<file path="config.mk">
export PLATFORM = ihp-sg13g2
export DESIGN_NAME = step_sequencer
export DESIGN_NICKNAME = d
export VERILOG_FILES = /design/src/rtl/step_sequencer.sv
export SDC_FILE = /design/constraint.sdc
export NUM_CORES = 1
export LEC_CHECK = 0
export BUFFER_PORTS_ARGS = -buffer_cell sg13g2_buf_2
export CORE_AREA = 18 18 81 84
export DETAILED_ROUTE_END_ITERATION = 7
export DIE_AREA = 0 0 99 102
export PLACE_DENSITY = 0.53
export RECOVER_POWER = 25
export SLEW_MARGIN = 0
export SYNTH_ARGS = -nofsm -noshare
export SYNTH_HDL_FRONTEND = slang
export SYNTH_SLANG_ARGS = --single-unit
</file>
<file path="constraint.sdc">
create_clock -name CLK_50 -period 1 [get_ports CLK_50]
set_input_delay 0.2 -clock CLK_50 [delete_from_list [all_inputs] [get_ports CLK_50]]
set_output_delay 0.2 -clock CLK_50 [all_outputs]
set_load 0.01 [all_outputs]
</file>
<file path="src/rtl/step_sequencer.sv">
// step_sequencer: turns throttle slow_clk edges into single-cycle steps of a wrapping position counter,
// with a run/hold/idle FSM and blanking of the edge a rate change can produce.
module step_sequencer #(
  parameter int NUM_STEPS = 8,
  parameter int POS_W     = 3
) (
  input  logic             CLK_50,
  input  logic             reset,
  input  logic             slow_clk,
  input  logic [2:0]       freq_num,
  input  logic             run_en,
  input  logic             dir,
  input  logic             clear,
  output logic             step_pulse,
  output logic             wrap_pulse,
  output logic [POS_W-1:0] position,
  output logic [1:0]       state,
  output logic [2:0]       rate_q,
  output logic             freq_chg
);
  typedef enum logic [1:0] {IDLE = 2'b00, RUN = 2'b01, HOLD = 2'b10} state_t;
  localparam logic [POS_W-1:0] LAST = POS_W'(NUM_STEPS - 1);
  state_t state_q, state_d;
  logic s0_q, s1_q, s2_q;
  logic blank_q, blank_d, step_q, step_d, wrap_q, wrap_d, chg_q, chg_d;
  logic [POS_W-1:0] pos_q, pos_d;
  logic [2:0] rate_d;
  logic tick, chg, acc, at_end;
  always_comb begin
    tick    = s1_q & ~s2_q;
    chg     = freq_num != rate_q;
    rate_d  = freq_num;
    chg_d   = chg;
    // a tick coinciding with a fresh rate change is dropped and leaves blank armed
    blank_d = clear ? 1'b0 : chg ? 1'b1 : tick ? 1'b0 : blank_q;
    acc     = tick & ~blank_q & ~chg & ~clear & run_en & (state_q == RUN);
    at_end  = dir ? (pos_q == LAST) : (pos_q == '0);
    pos_d   = clear ? '0 : !acc ? pos_q : at_end ? (dir ? '0 : LAST)
            : dir ? pos_q + POS_W'(1) : pos_q - POS_W'(1);
    state_d = clear ? IDLE : run_en ? RUN : (state_q == IDLE) ? IDLE : HOLD;
    step_d  = acc;
    wrap_d  = acc & at_end;
  end
  always_ff @(posedge CLK_50 or posedge reset) begin
    if (reset) begin
      s0_q    <= 1'b0;
      s1_q    <= 1'b0;
      s2_q    <= 1'b0;
      blank_q <= 1'b0;
      rate_q  <= '0;
      chg_q   <= 1'b0;
      state_q <= IDLE;
      pos_q   <= '0;
      step_q  <= 1'b0;
      wrap_q  <= 1'b0;
    end else begin
      s0_q    <= slow_clk;
      s1_q    <= s0_q;
      s2_q    <= s1_q;
      blank_q <= blank_d;
      rate_q  <= rate_d;
      chg_q   <= chg_d;
      state_q <= state_d;
      pos_q   <= pos_d;
      step_q  <= step_d;
      wrap_q  <= wrap_d;
    end
  end
  assign step_pulse = step_q;
  assign wrap_pulse = wrap_q;
  assign position   = pos_q;
  assign state      = state_q;
  assign freq_chg   = chg_q;
endmodule

</file>
* Word-level counts from Yosys, hierarchy flattened
Index checks and enable logic that the tools add are counted.
** Cells by class
- Add/sub/neg operators :: 2
- Multiply operators :: 0
- Divide/modulo/power cells :: 0
- Order comparisons :: 0
- Eq/ne operators :: 3
- Shift operators :: 0
- Muxes and demuxes :: 12
- Bitwise operators :: 11
- Reductions and logical operators :: 4
** Operator list (number)
- 2-to-1 mux 3 bit :: 5
- AND 1 bit :: 7
- 2-to-1 mux 2 bit :: 3
- 2-to-1 mux 1 bit :: 4
- NOT 1 bit :: 4
- adder 3 x 1 -> 3 bit (second input constant) :: 1
- == test 3 bit (second input constant) :: 1
- zero test 3 bit :: 1
- inequality test 3 bit :: 1
- nonzero test 3 bit :: 1
- subtractor 3 x 1 -> 3 bit (second input constant) :: 1
- == test 2 x 1 -> 1 bit (second input constant) :: 1
- zero test 2 bit :: 1
- nonzero test 2 bit :: 1
** Word-level totals
- Register bits after elaboration :: 15
- Bits in latches :: 0
- Bits in writable memories :: 0
- Bits in read-only memories :: 0
- Input port bits :: 9
- Output and inout bits :: 11
- Logic and storage cells :: 42
- Memories kept :: 0

* Depth between registers and ports, before layout
Gate-level depths: netlist of run 1.
- Word-level depth :: 9
- Mapped depth :: 5
- Depth with buffers taken out :: 4

* Worst setup path before layout of run 1
OpenSTA, ideal clock, no wires.
- Path kind :: input -> register
- Start :: input port clear
- End :: register pos_q[1] (netlist: position[1])
- Setup time :: 122 ps
- Arrival time :: 802 ps
- Required time :: 878 ps
- Path slack :: 76 ps
- Cell stages on the path :: 5
- Path buffers :: 1
- Cell sequence :: buf_8 -> nor2b_2 -> nand4_1 -> nor3_1 -> mux2_1
** Between the ends
- Longest elaborated chain between the ends :: 5
- Elaborated cells between the ends (all ways) :: 6
- Classes of those cells :: mux (1); bitwise (4); reduce/logical (1)
** Ends and longest elaborated chain
- start, declared :: RTL line 13 : input logic clear,
- NOT 1 bit :: RTL line 36 : acc = tick & ~blank_q & ~chg & ~clear & run_en & (state_q == RUN);
- AND 1 bit (3 in series) :: RTL line 36
- nonzero test 2 bit (no line)
- end signal, assigned :: RTL line 64 : pos_q <= pos_d;
- end, declared :: RTL line 26 : logic [POS_W-1:0] pos_q, pos_d;
Several ways; a longest one is shown, not always the timed one.
A chain may end at the register's enable or synchronous reset.

* Final worst setup path of run 1
- Start :: register s1_q
- End :: register pos_q[1] (netlist: position[1])
** Between the ends
- Longest elaborated chain between the ends :: 7
** Ends and longest elaborated chain
- start, declared :: RTL line 24 : logic s0_q, s1_q, s2_q;
- start signal, assigned :: RTL line 58 : s1_q <= s0_q;
- AND 1 bit :: RTL line 30 : tick = s1_q & ~s2_q;
- AND 1 bit (5 in series) :: RTL line 36
- nonzero test 2 bit (no line)
Every way passes these cells.

==> results of run 1 <==
-- metal layers --
metal	wire length, um	vias up	track usage
Metal1	-	245	-
Metal3	824	4	0.0494
Metal2	947	194	0.0686
Metal4	8	0	0
Metal5	0	-	0
-- layout make-up --
cell class / instances / area, um2
Inverter: 1 / 5.44
Timing Repair Buffer: 27 / 234
Sequential cell: 15 / 735
Fill cell: 265 / 2650
Clock inverter: 1 / 5.44
Multi-Input combinational cell: 33 / 339
Clock buffer: 5 / 45.4
-- worst max-delay path: stages, from the launching register on --
cell	delay (ns)
dfrbpq_1	0.19
nor2b_1	0.10
nand4_1	0.09
buf_2	0.11
nor3_1	0.13
mux2_1	0.19
-- kinds of logic (layout without fill, tap and decap cells) --
| kind of cell | after synthesis | after routing |
|---|---|---|
| buf+inv | 2 | 34 |
| flops | 15 | 15 |
| simple gates | 23 | 23 |
| xor+xnor | 4 | 4 |
| compound gates | 3 | 3 |
| mux | 3 | 3 |
-- metrics by stage --
stage | TNS [ns] | util | cells
after CTS | 0 | 0.340 | 81
after global placement | -0.0543 | 0.328 | 75
final | 0 | 0.340 | 82
after global routing | -0.0538 | 0.340 | 82
after floorplan | 0 | - | 50
after detailed placement | -0.155 | 0.328 | 75
-- placed cells by master, fill, tap and decap left out --
master    netlist  routed
a21oi_1         3       3
and2_1          2       2
buf_1           0       9
buf_2           0      22
buf_4           0       1
dfrbpq_1       15      15
inv_1           1       2
mux2_1          3       3
nand2b_1        1       1
nand3_1         1       1
nand4_1         1       1
nor2_1          7       7
nor2b_1         4       5
nor3_1          5       5
nor4_1          1       1
xnor2_1         3       3
xor2_1          1       1
-- power breakdown --
part | internal [mW] | switching [mW] | total [mW]
Combinational | 0.0303 | 0.0322 | 0.0625
Clock | 0.102 | 0.128 | 0.230
Sequential | 0.817 | 0.00636 | 0.824
-- worst paths after layout --
check,cells past startpoint,endpoint,from,slack [ns]
worst max-delay path,5,position[1],s1_q,0.08
max in group asynchronous,3,state[1],reset,0.50
worst max register to register,5,position[1],s1_q,0.08
min in group asynchronous,3,position[0],reset,0.45
worst min register to register,0,s1_q,s0_q,0.20
worst min-delay path,1,s0_q,slow_clk,0.11
-- what timing repair did --
action                                  CTS  global route
setup buffers                             0             1
resized for setup                         0             0
pin swaps                                 1             0
endpoints found under the setup margin    2             3
==> flow_metrics.py, run 1 <==
metrics = {
    "timing": {
        "slew_headroom": 0.911,
        "fmax_ghz": 1.09,
        "rsz0062_at_grt": "yes",
        "whs_ns": 0.109,
        "slew_viol_final": 0,
        "period_needed_ns": 0.919,
        "setup_viol": 0,
        "period_share": 0.919,
        "clock_skew_ns": 0.00310,
        "hold_viol": 0,
        "drv_fanout": 0,
        "setup_ws_ns": 0.0808,
        "tightestPinTransition_ns": 0.224,
    },
    "synthesis": {
        "netlist_area_um2": 1110,
        "synth_mux_area_frac": 0.0492,
        "synthDistinctLibCells": 16,
        "synthesis.nets": 59,
        "synth_area_leaders": "dfrbpq_1, mux2_1, nor2_1",
        "avgSynthCellArea_um2": 22.1,
        "ys_seq_area_frac": 0.664,
        "ys_ff_latch": 15,
        "synth_compound_area_frac": 0.0246,
        "synth_xor_area_frac": 0.0525,
        "synth_largest_area_cell": "dfrbpq_1",
        "synth_comb_area_leader": "simple AND/OR/NAND/NOR gates",
        "yosysWarningCount": 1,
        "synth_top_area_frac": 0.664,
        "synth_commonest_cells": "dfrbpq_1, nor2_1, nor3_1",
        "syn_inst": 50,
        "ys.flop_type": "dfrbpq_1",
        "yosys.area_share.simple": 0.184,
        "yosysMostFrequentCell": "dfrbpq_1",
    },
    "clock_network": {
        "root_buffer": "buf_2",
        "numClockSinks": 15,
        "clk_pin_slew_ns": 0.05,
        "numCtsBuffers": 5,
        "cts_tree": "built",
        "ctsHoldBuffers": 0,
        "clock_latency_ns": 0.18,
        "clockBufferDepth": 2,
        "h-tree-depth": 2,
    },
    "placed_design": {
        "dpl-instance-area_um2": 1310,
        "port_buffers": 19,
        "hpwl_mm": 1.39,
        "gp_congestion": 0.497,
        "pre_cts_ws_ns": -0.0622,
    },
    "drt": {
        "drc": 0,
        "avgRoutedWirePerCell_um": 21.7,
        "drtAntennaViolNets": 0,
        "dr.first_iter.drc_count": 37,
        "firstDrtPassIters": 4,
        "vias_per_cell": 5.40,
        "vias": 443,
        "drt_wl_total_mm": 1.78,
    },
    "floorplanning": {
        "die-area_um2": 10100,
        "io_pins": 20,
        "start_util": 0.276,
        "die_width_um": 99,
        "core_area_um2": 4010,
        "rows": 17,
        "n_tap_cell": 0,
        "fp.dieH_um": 102,
    },
    "power": {
        "totalPowerFinal_mw": 1.12,
        "powerDensity_nw_per_um2": 818,
        "ir_worst_vdd_mv": 7.14,
        "leakage_nw": 170,
    },
    "worst_setup_path": {
        "cp.arrival_ns": 0.98,
        "setup.worst_path.start_class": "flop",
        "end_kind": "flop",
        "cp_max_fo": 4,
        "cp_data_required_time_ns": 1.07,
        "critPathKind": "flop to flop",
    },
    "global_routing": {
        "grt_max_degree": 9,
        "grt_pass1_vias": 517,
        "antenna_found_initial": 0,
        "overflow": 0,
        "grt_usage": 0.0291,
        "grt_pass1_wl_mm": 3.05,
    },
    "layout": {
        "drive_gt1_frac": 0.280,
        "antennaDiodeCount": 0,
        "area_delta_synth_final_pct": 23.3,
        "fin_area_um2": 1360,
        "nets": 92,
    },
    "flow_run": {
        "maxCapViolCount": 0,
    },
    "min_path": {
        "hold_path_class": "primary input to flop",
    },
    "status": {
        "status": "completed",
    },
}
Note: power is estimated with default switching activity, not from simulation.
==> run 2: changes to the inputs <==
--- a/config.mk
+++ b/config.mk
@@ -11,6 +11,7 @@
 export DIE_AREA = 0 0 99 102
 export PLACE_DENSITY = 0.53
 export RECOVER_POWER = 25
+export REMOVE_ABC_BUFFERS = 1
 export SLEW_MARGIN = 0
 export SYNTH_ARGS = -nofsm -noshare
 export SYNTH_HDL_FRONTEND = slang
==> flow_metrics.py, run 2 (synthesized netlist as in run 1, its figures left out) <==
metrics = {
    "global_routing": {
        "grt_max_degree": 9,
        "antenna_found_initial": 0,
        "grt_pass1_wl_mm": 2.98,
        "overflow": 0,
        "grt_usage": 0.0297,
        "grt_pass1_vias": 492,
    },
    "floorplanning": {
        "core_area_um2": 4010,
        "rows": 17,
        "n_tap_cell": 0,
        "die-area_um2": 10100,
        "start_util": 0.276,
        "die_width_um": 99,
        "fp.dieH_um": 102,
        "io_pins": 20,
    },
    "drt": {
        "dr.first_iter.drc_count": 56,
        "drt_wl_total_mm": 1.89,
        "firstDrtPassIters": 4,
        "wl_metal4_um": 54,
        "routedLengthmetal2_um": 930,
        "drc": 0,
        "vias_per_cell": 5.66,
        "avgRoutedWirePerCell_um": 23.6,
        "vias": 453,
        "metal3_length_um": 903,
        "drtAntennaViolNets": 0,
    },
    "min_path": {
        "hold_path_class": "primary input to flop",
    },
    "placed_design": {
        "gp_congestion": 0.481,
        "pre_cts_ws_ns": -0.0313,
        "port_buffers": 19,
        "hpwl_mm": 1.43,
        "dpl.cell_count": 73,
    },
    "timing": {
        "drv_fanout": 0,
        "period_needed_ns": 0.942,
        "slew_headroom": 0.908,
        "setup_viol": 0,
        "hold_viol": 0,
        "setup_ws_ns": 0.0584,
        "fmax_ghz": 1.06,
        "tightestPinTransition_ns": 0.231,
        "clock_skew_ns": 0.00479,
        "slew_viol_final": 0,
        "period_share": 0.942,
        "whs_ns": 0.0978,
    },
    "layout": {
        "antennaDiodeCount": 0,
        "multiInputGateArea_um2": 347,
        "final-instance-count-excl-fill": 80,
        "regArea_um2": 735,
        "drive_gt1_frac": 0.313,
        "nets": 90,
        "area_delta_synth_final_pct": 24.1,
        "nFillCells": 272,
        "post-route-util": 0.343,
        "final_common_cell": "buf_2",
        "layout_common_cells": "buf_2, dfrbpq_1, nor2_1",
    },
    "worst_setup_path": {
        "crit_buf_inv": 1,
        "critPathKind": "flop to flop",
        "regToRegEndpoint": "position[2]",
        "end_kind": "flop",
        "worstSetupPathDepth": 5,
        "cp_slowest_cell": "dfrbpq_1",
        "cp.arrival_ns": 1.01,
        "crit_chain": "nor2b_1, nand4_1, buf_2, nor3_1, mux2_1",
        "reg2reg_from": "s1_q",
        "cp_data_required_time_ns": 1.07,
        "crit_path_start": "s1_q",
        "cp_max_fo": 4,
        "ff2ff_path_depth": 5,
        "crit_end": "position[2]",
        "ff2ff_setup_slack_ns": 0.06,
        "setup.worst_path.start_class": "flop",
        "critPathTopFamily": "simple AND/OR/NAND/NOR gates",
        "max_stage_delay_ns": 0.19,
    },
    "clock_network": {
        "clock_latency_ns": 0.19,
        "h-tree-depth": 2,
        "root_buffer": "buf_2",
        "clk_pin_slew_ns": 0.05,
        "cts_tree": "built",
        "numCtsBuffers": 5,
        "clockBufferDepth": 2,
        "numClockSinks": 15,
        "ctsHoldBuffers": 0,
    },
    "power": {
        "powerDensity_nw_per_um2": 820,
        "ir_worst_vdd_mv": 2.46,
        "leakage_nw": 169,
    },
    "flow_run": {
        "maxCapViolCount": 0,
    },
    "status": {
        "status": "completed",
    },
}
run 2: changes by cell type in the layout (fill, tap and decap cells not counted):
cell / before / now
buf_8: 0 / 1
buf_1: 9 / 6
nor3_1: 5 / 4
nor3_2: 0 / 1
run 2: worst reg2reg max path, stage delays in order (launching register included):
cell,delay (ns)
dfrbpq_1,0.19
nor2b_1,0.10
nand4_1,0.10
buf_2,0.12
nor3_1,0.13
mux2_1,0.18
run 2: worst min-delay path by stage:
| stage | cells past startpoint | slack (ns) | start | end |
|---|---|---|---|---|
| finish | 1 | 0.1 | slow_clk | s0_q |
| global route | 1 | 0.07 | slow_clk | s0_q |
| CTS | 1 | 0.09 | slow_clk | s0_q |
| detailed placement | 0 | 0.19 | s0_q | s1_q |
| global placement | 0 | 0.18 | s0_q | s1_q |
| floorplan | 0 | 0.18 | s0_q | s1_q |
run 2: what timing repair did:
| item | 4_1_cts | 5_1_grt |
|---|---|---|
| endpoints found under the setup margin | 0 | 3 |
| gates resized for setup | 0 | 1 |
| setup buffers | 0 | 1 |
run 2: final cells by class:
class,instances,share of cell area
flip-flops and latches,15,0.535
multi-input cells,33,0.252
repair buffers,25,0.172
clock buffers,5,0.0330
clock inverters,1,0.00396
inverters,1,0.00396
run 2: report_power, final:
part / switching, mW / internal [mW] / total (mW)
logic: 0.0329 / 0.0323 / 0.0652
clock network: 0.135 / 0.102 / 0.236
registers: 0.00671 / 0.818 / 0.824
total: 0.174 / 0.951 / 1.13
run 2: through the flow:
stage	power, mW	area (um2)	setup TNS [ns]
after floorplan	0.860	1080	0
after global placement	0.900	1320	-0.0216
after detailed placement	0.902	1320	-0.0755
after CTS	1.13	1370	0
after global routing	1.17	1370	-0.0240
final	1.13	1370	0
run 2: layer usage:
layer / GRT usage / part of all wire / vias up
Metal4: 0 / 0.029 / 0
Metal3: 0.0550 / 0.48 / 9
Metal5: 0 / 0 / -
Metal1: - / - / 238
Metal2: 0.0644 / 0.49 / 206
==> run 3: changes to the inputs <==
--- a/config.mk
+++ b/config.mk
@@ -7,6 +7,7 @@
 export LEC_CHECK = 0
 export BUFFER_PORTS_ARGS = -buffer_cell sg13g2_buf_2
 export CORE_AREA = 18 18 81 84
+export CTS_BUF_LIST = sg13g2_buf_4
 export DETAILED_ROUTE_END_ITERATION = 7
 export DIE_AREA = 0 0 99 102
 export PLACE_DENSITY = 0.53
==> flow_metrics.py, run 3 (synthesized netlist as in run 1, its figures left out) <==
metrics = {
    "status": {
        "status": "completed",
    },
    "clock_network": {
        "root_buffer": "buf_4",
        "numClockSinks": 15,
        "cts_tree": "built",
        "clockBufferDepth": 2,
        "clk_pin_slew_ns": 0.03,
        "h-tree-depth": 2,
        "clock_latency_ns": 0.18,
        "numCtsBuffers": 5,
        "ctsHoldBuffers": 0,
    },
    "drt": {
        "drt_wl_total_mm": 1.93,
        "routedLengthmetal2_mm": 1.01,
        "avgRoutedWirePerCell_um": 24.1,
        "vias_per_cell": 5.59,
        "firstDrtPassIters": 4,
        "vias": 447,
        "metal3_length_um": 893,
        "dr.first_iter.drc_count": 61,
        "drtAntennaViolNets": 0,
        "drc": 0,
        "wl_metal4_um": 18,
    },
    "flow_run": {
        "maxCapViolCount": 0,
    },
    "placed_design": {
        "port_buffers": 19,
        "gp_congestion": 0.481,
        "hpwl_mm": 1.43,
    },
    "power": {
        "powerDensity_nw_per_um2": 873,
        "ir_worst_vdd_mv": 2.46,
        "leakage_nw": 167,
    },
    "layout": {
        "regArea_um2": 735,
        "drive_gt1_frac": 0.313,
        "post-route-util": 0.349,
        "nFillCells": 273,
        "final_common_cell": "buf_2",
        "antennaDiodeCount": 0,
        "area_delta_synth_final_pct": 26.6,
        "multiInputGateArea_um2": 347,
        "nets": 90,
        "layout_common_cells": "buf_2, dfrbpq_1, nor2_1",
    },
    "timing": {
        "tightestPinTransition_ns": 0.232,
        "clock_skew_ns": 0.00231,
        "drv_fanout": 0,
        "slew_headroom": 0.908,
        "fmax_ghz": 1.07,
        "period_share": 0.934,
        "tns_ns": 0,
        "hold_viol": 0,
        "setup_viol": 0,
        "period_needed_ns": 0.934,
        "slew_viol_final": 0,
    },
    "global_routing": {
        "antenna_found_initial": 0,
        "grt_pass1_vias": 494,
        "overflow": 0,
        "grt_usage": 0.0311,
        "grt_max_degree": 9,
        "grt_pass1_wl_mm": 3.05,
    },
    "floorplanning": {
        "die_width_um": 99,
        "die-area_um2": 10100,
        "start_util": 0.276,
        "core_area_um2": 4010,
        "rows": 17,
        "io_pins": 20,
        "fp.dieH_um": 102,
        "n_tap_cell": 0,
    },
    "worst_setup_path": {
        "cp_data_required_time_ns": 1.07,
        "critPathKind": "flop to flop",
        "crit_chain": "nor2b_1, nand4_1, buf_2, nor3_1, mux2_1",
        "ff2ff_setup_slack_ns": 0.07,
        "cp_max_fo": 4,
        "max_stage_delay_ns": 0.19,
        "cp.arrival_ns": 1.00,
        "setup.worst_path.start_class": "flop",
        "cp_slowest_cell": "dfrbpq_1",
        "end_kind": "flop",
    },
    "min_path": {
        "hold_path_class": "primary input to flop",
    },
}
-- run 3: changes by cell type in the layout (fill, tap and decap cells not counted) --
cell   previous run  this run
buf_2            22        17
buf_4             1         6
-- run 3: path summary, 6_finish.rpt --
check / end / cells past startpoint / start
worst max-delay path: position[2] / 5 / s1_q
worst min-delay path: s0_q / 1 / slow_clk
worst max register to register: position[2] / 5 / s1_q
worst min register to register: s1_q / 0 / s0_q
max in group asynchronous: position[1] / 3 / reset
min in group asynchronous: rate_q[0] / 2 / reset
-- run 3: critical path, delay by kind of cell (launching register included) --
kind,cells,cell delay [ns]
and+or+nand+nor,3,0.32
DFF,1,0.19
muxes,1,0.18
buffers and inverters,1,0.12
-- run 3: layout make-up --
class	instances	area share
inverters	1	0.00389
clock inverters	1	0.00389
flip-flops and latches	15	0.525
repair buffers	25	0.168
clock buffers	5	0.0518
multi-input cells	33	0.247
-- run 3: through the flow --
stage                     instances  hold WS, ns  setup slack, ns  power (mW)  cell area, um2
after global routing             80       0.0853          -0.0151        1.27            1400
final                            80        0.101           0.0662        1.22            1400
after CTS                        79       0.0974           0.0373        1.23            1390
after detailed placement         73        0.189          -0.0313       0.902            1320
after global placement           73        0.184          -0.0167       0.900            1320
after floorplan                  49        0.184           0.0940       0.860            1080
-- run 3: report_power, final --
group	internal [mW]	switching, mW
Combinational	0.0323	0.0330
Clock	0.186	0.145
Sequential	0.820	0.00664
-- run 3: routing by layer --
| metal | vias to the layer above | GRT usage | share of wire |
|---|---|---|---|
| Metal5 | - | 0 | 0 |
| Metal2 | 204 | 0.0748 | 0.53 |
| Metal1 | 239 | - | - |
| Metal3 | 4 | 0.0517 | 0.46 |
| Metal4 | 0 | 0 | 0.0093 |
-- run 3: repair_timing --
action                                  CTS  global route
endpoints found under the setup margin    0             3
setup buffers                             0             1
gates resized for setup                   0             1
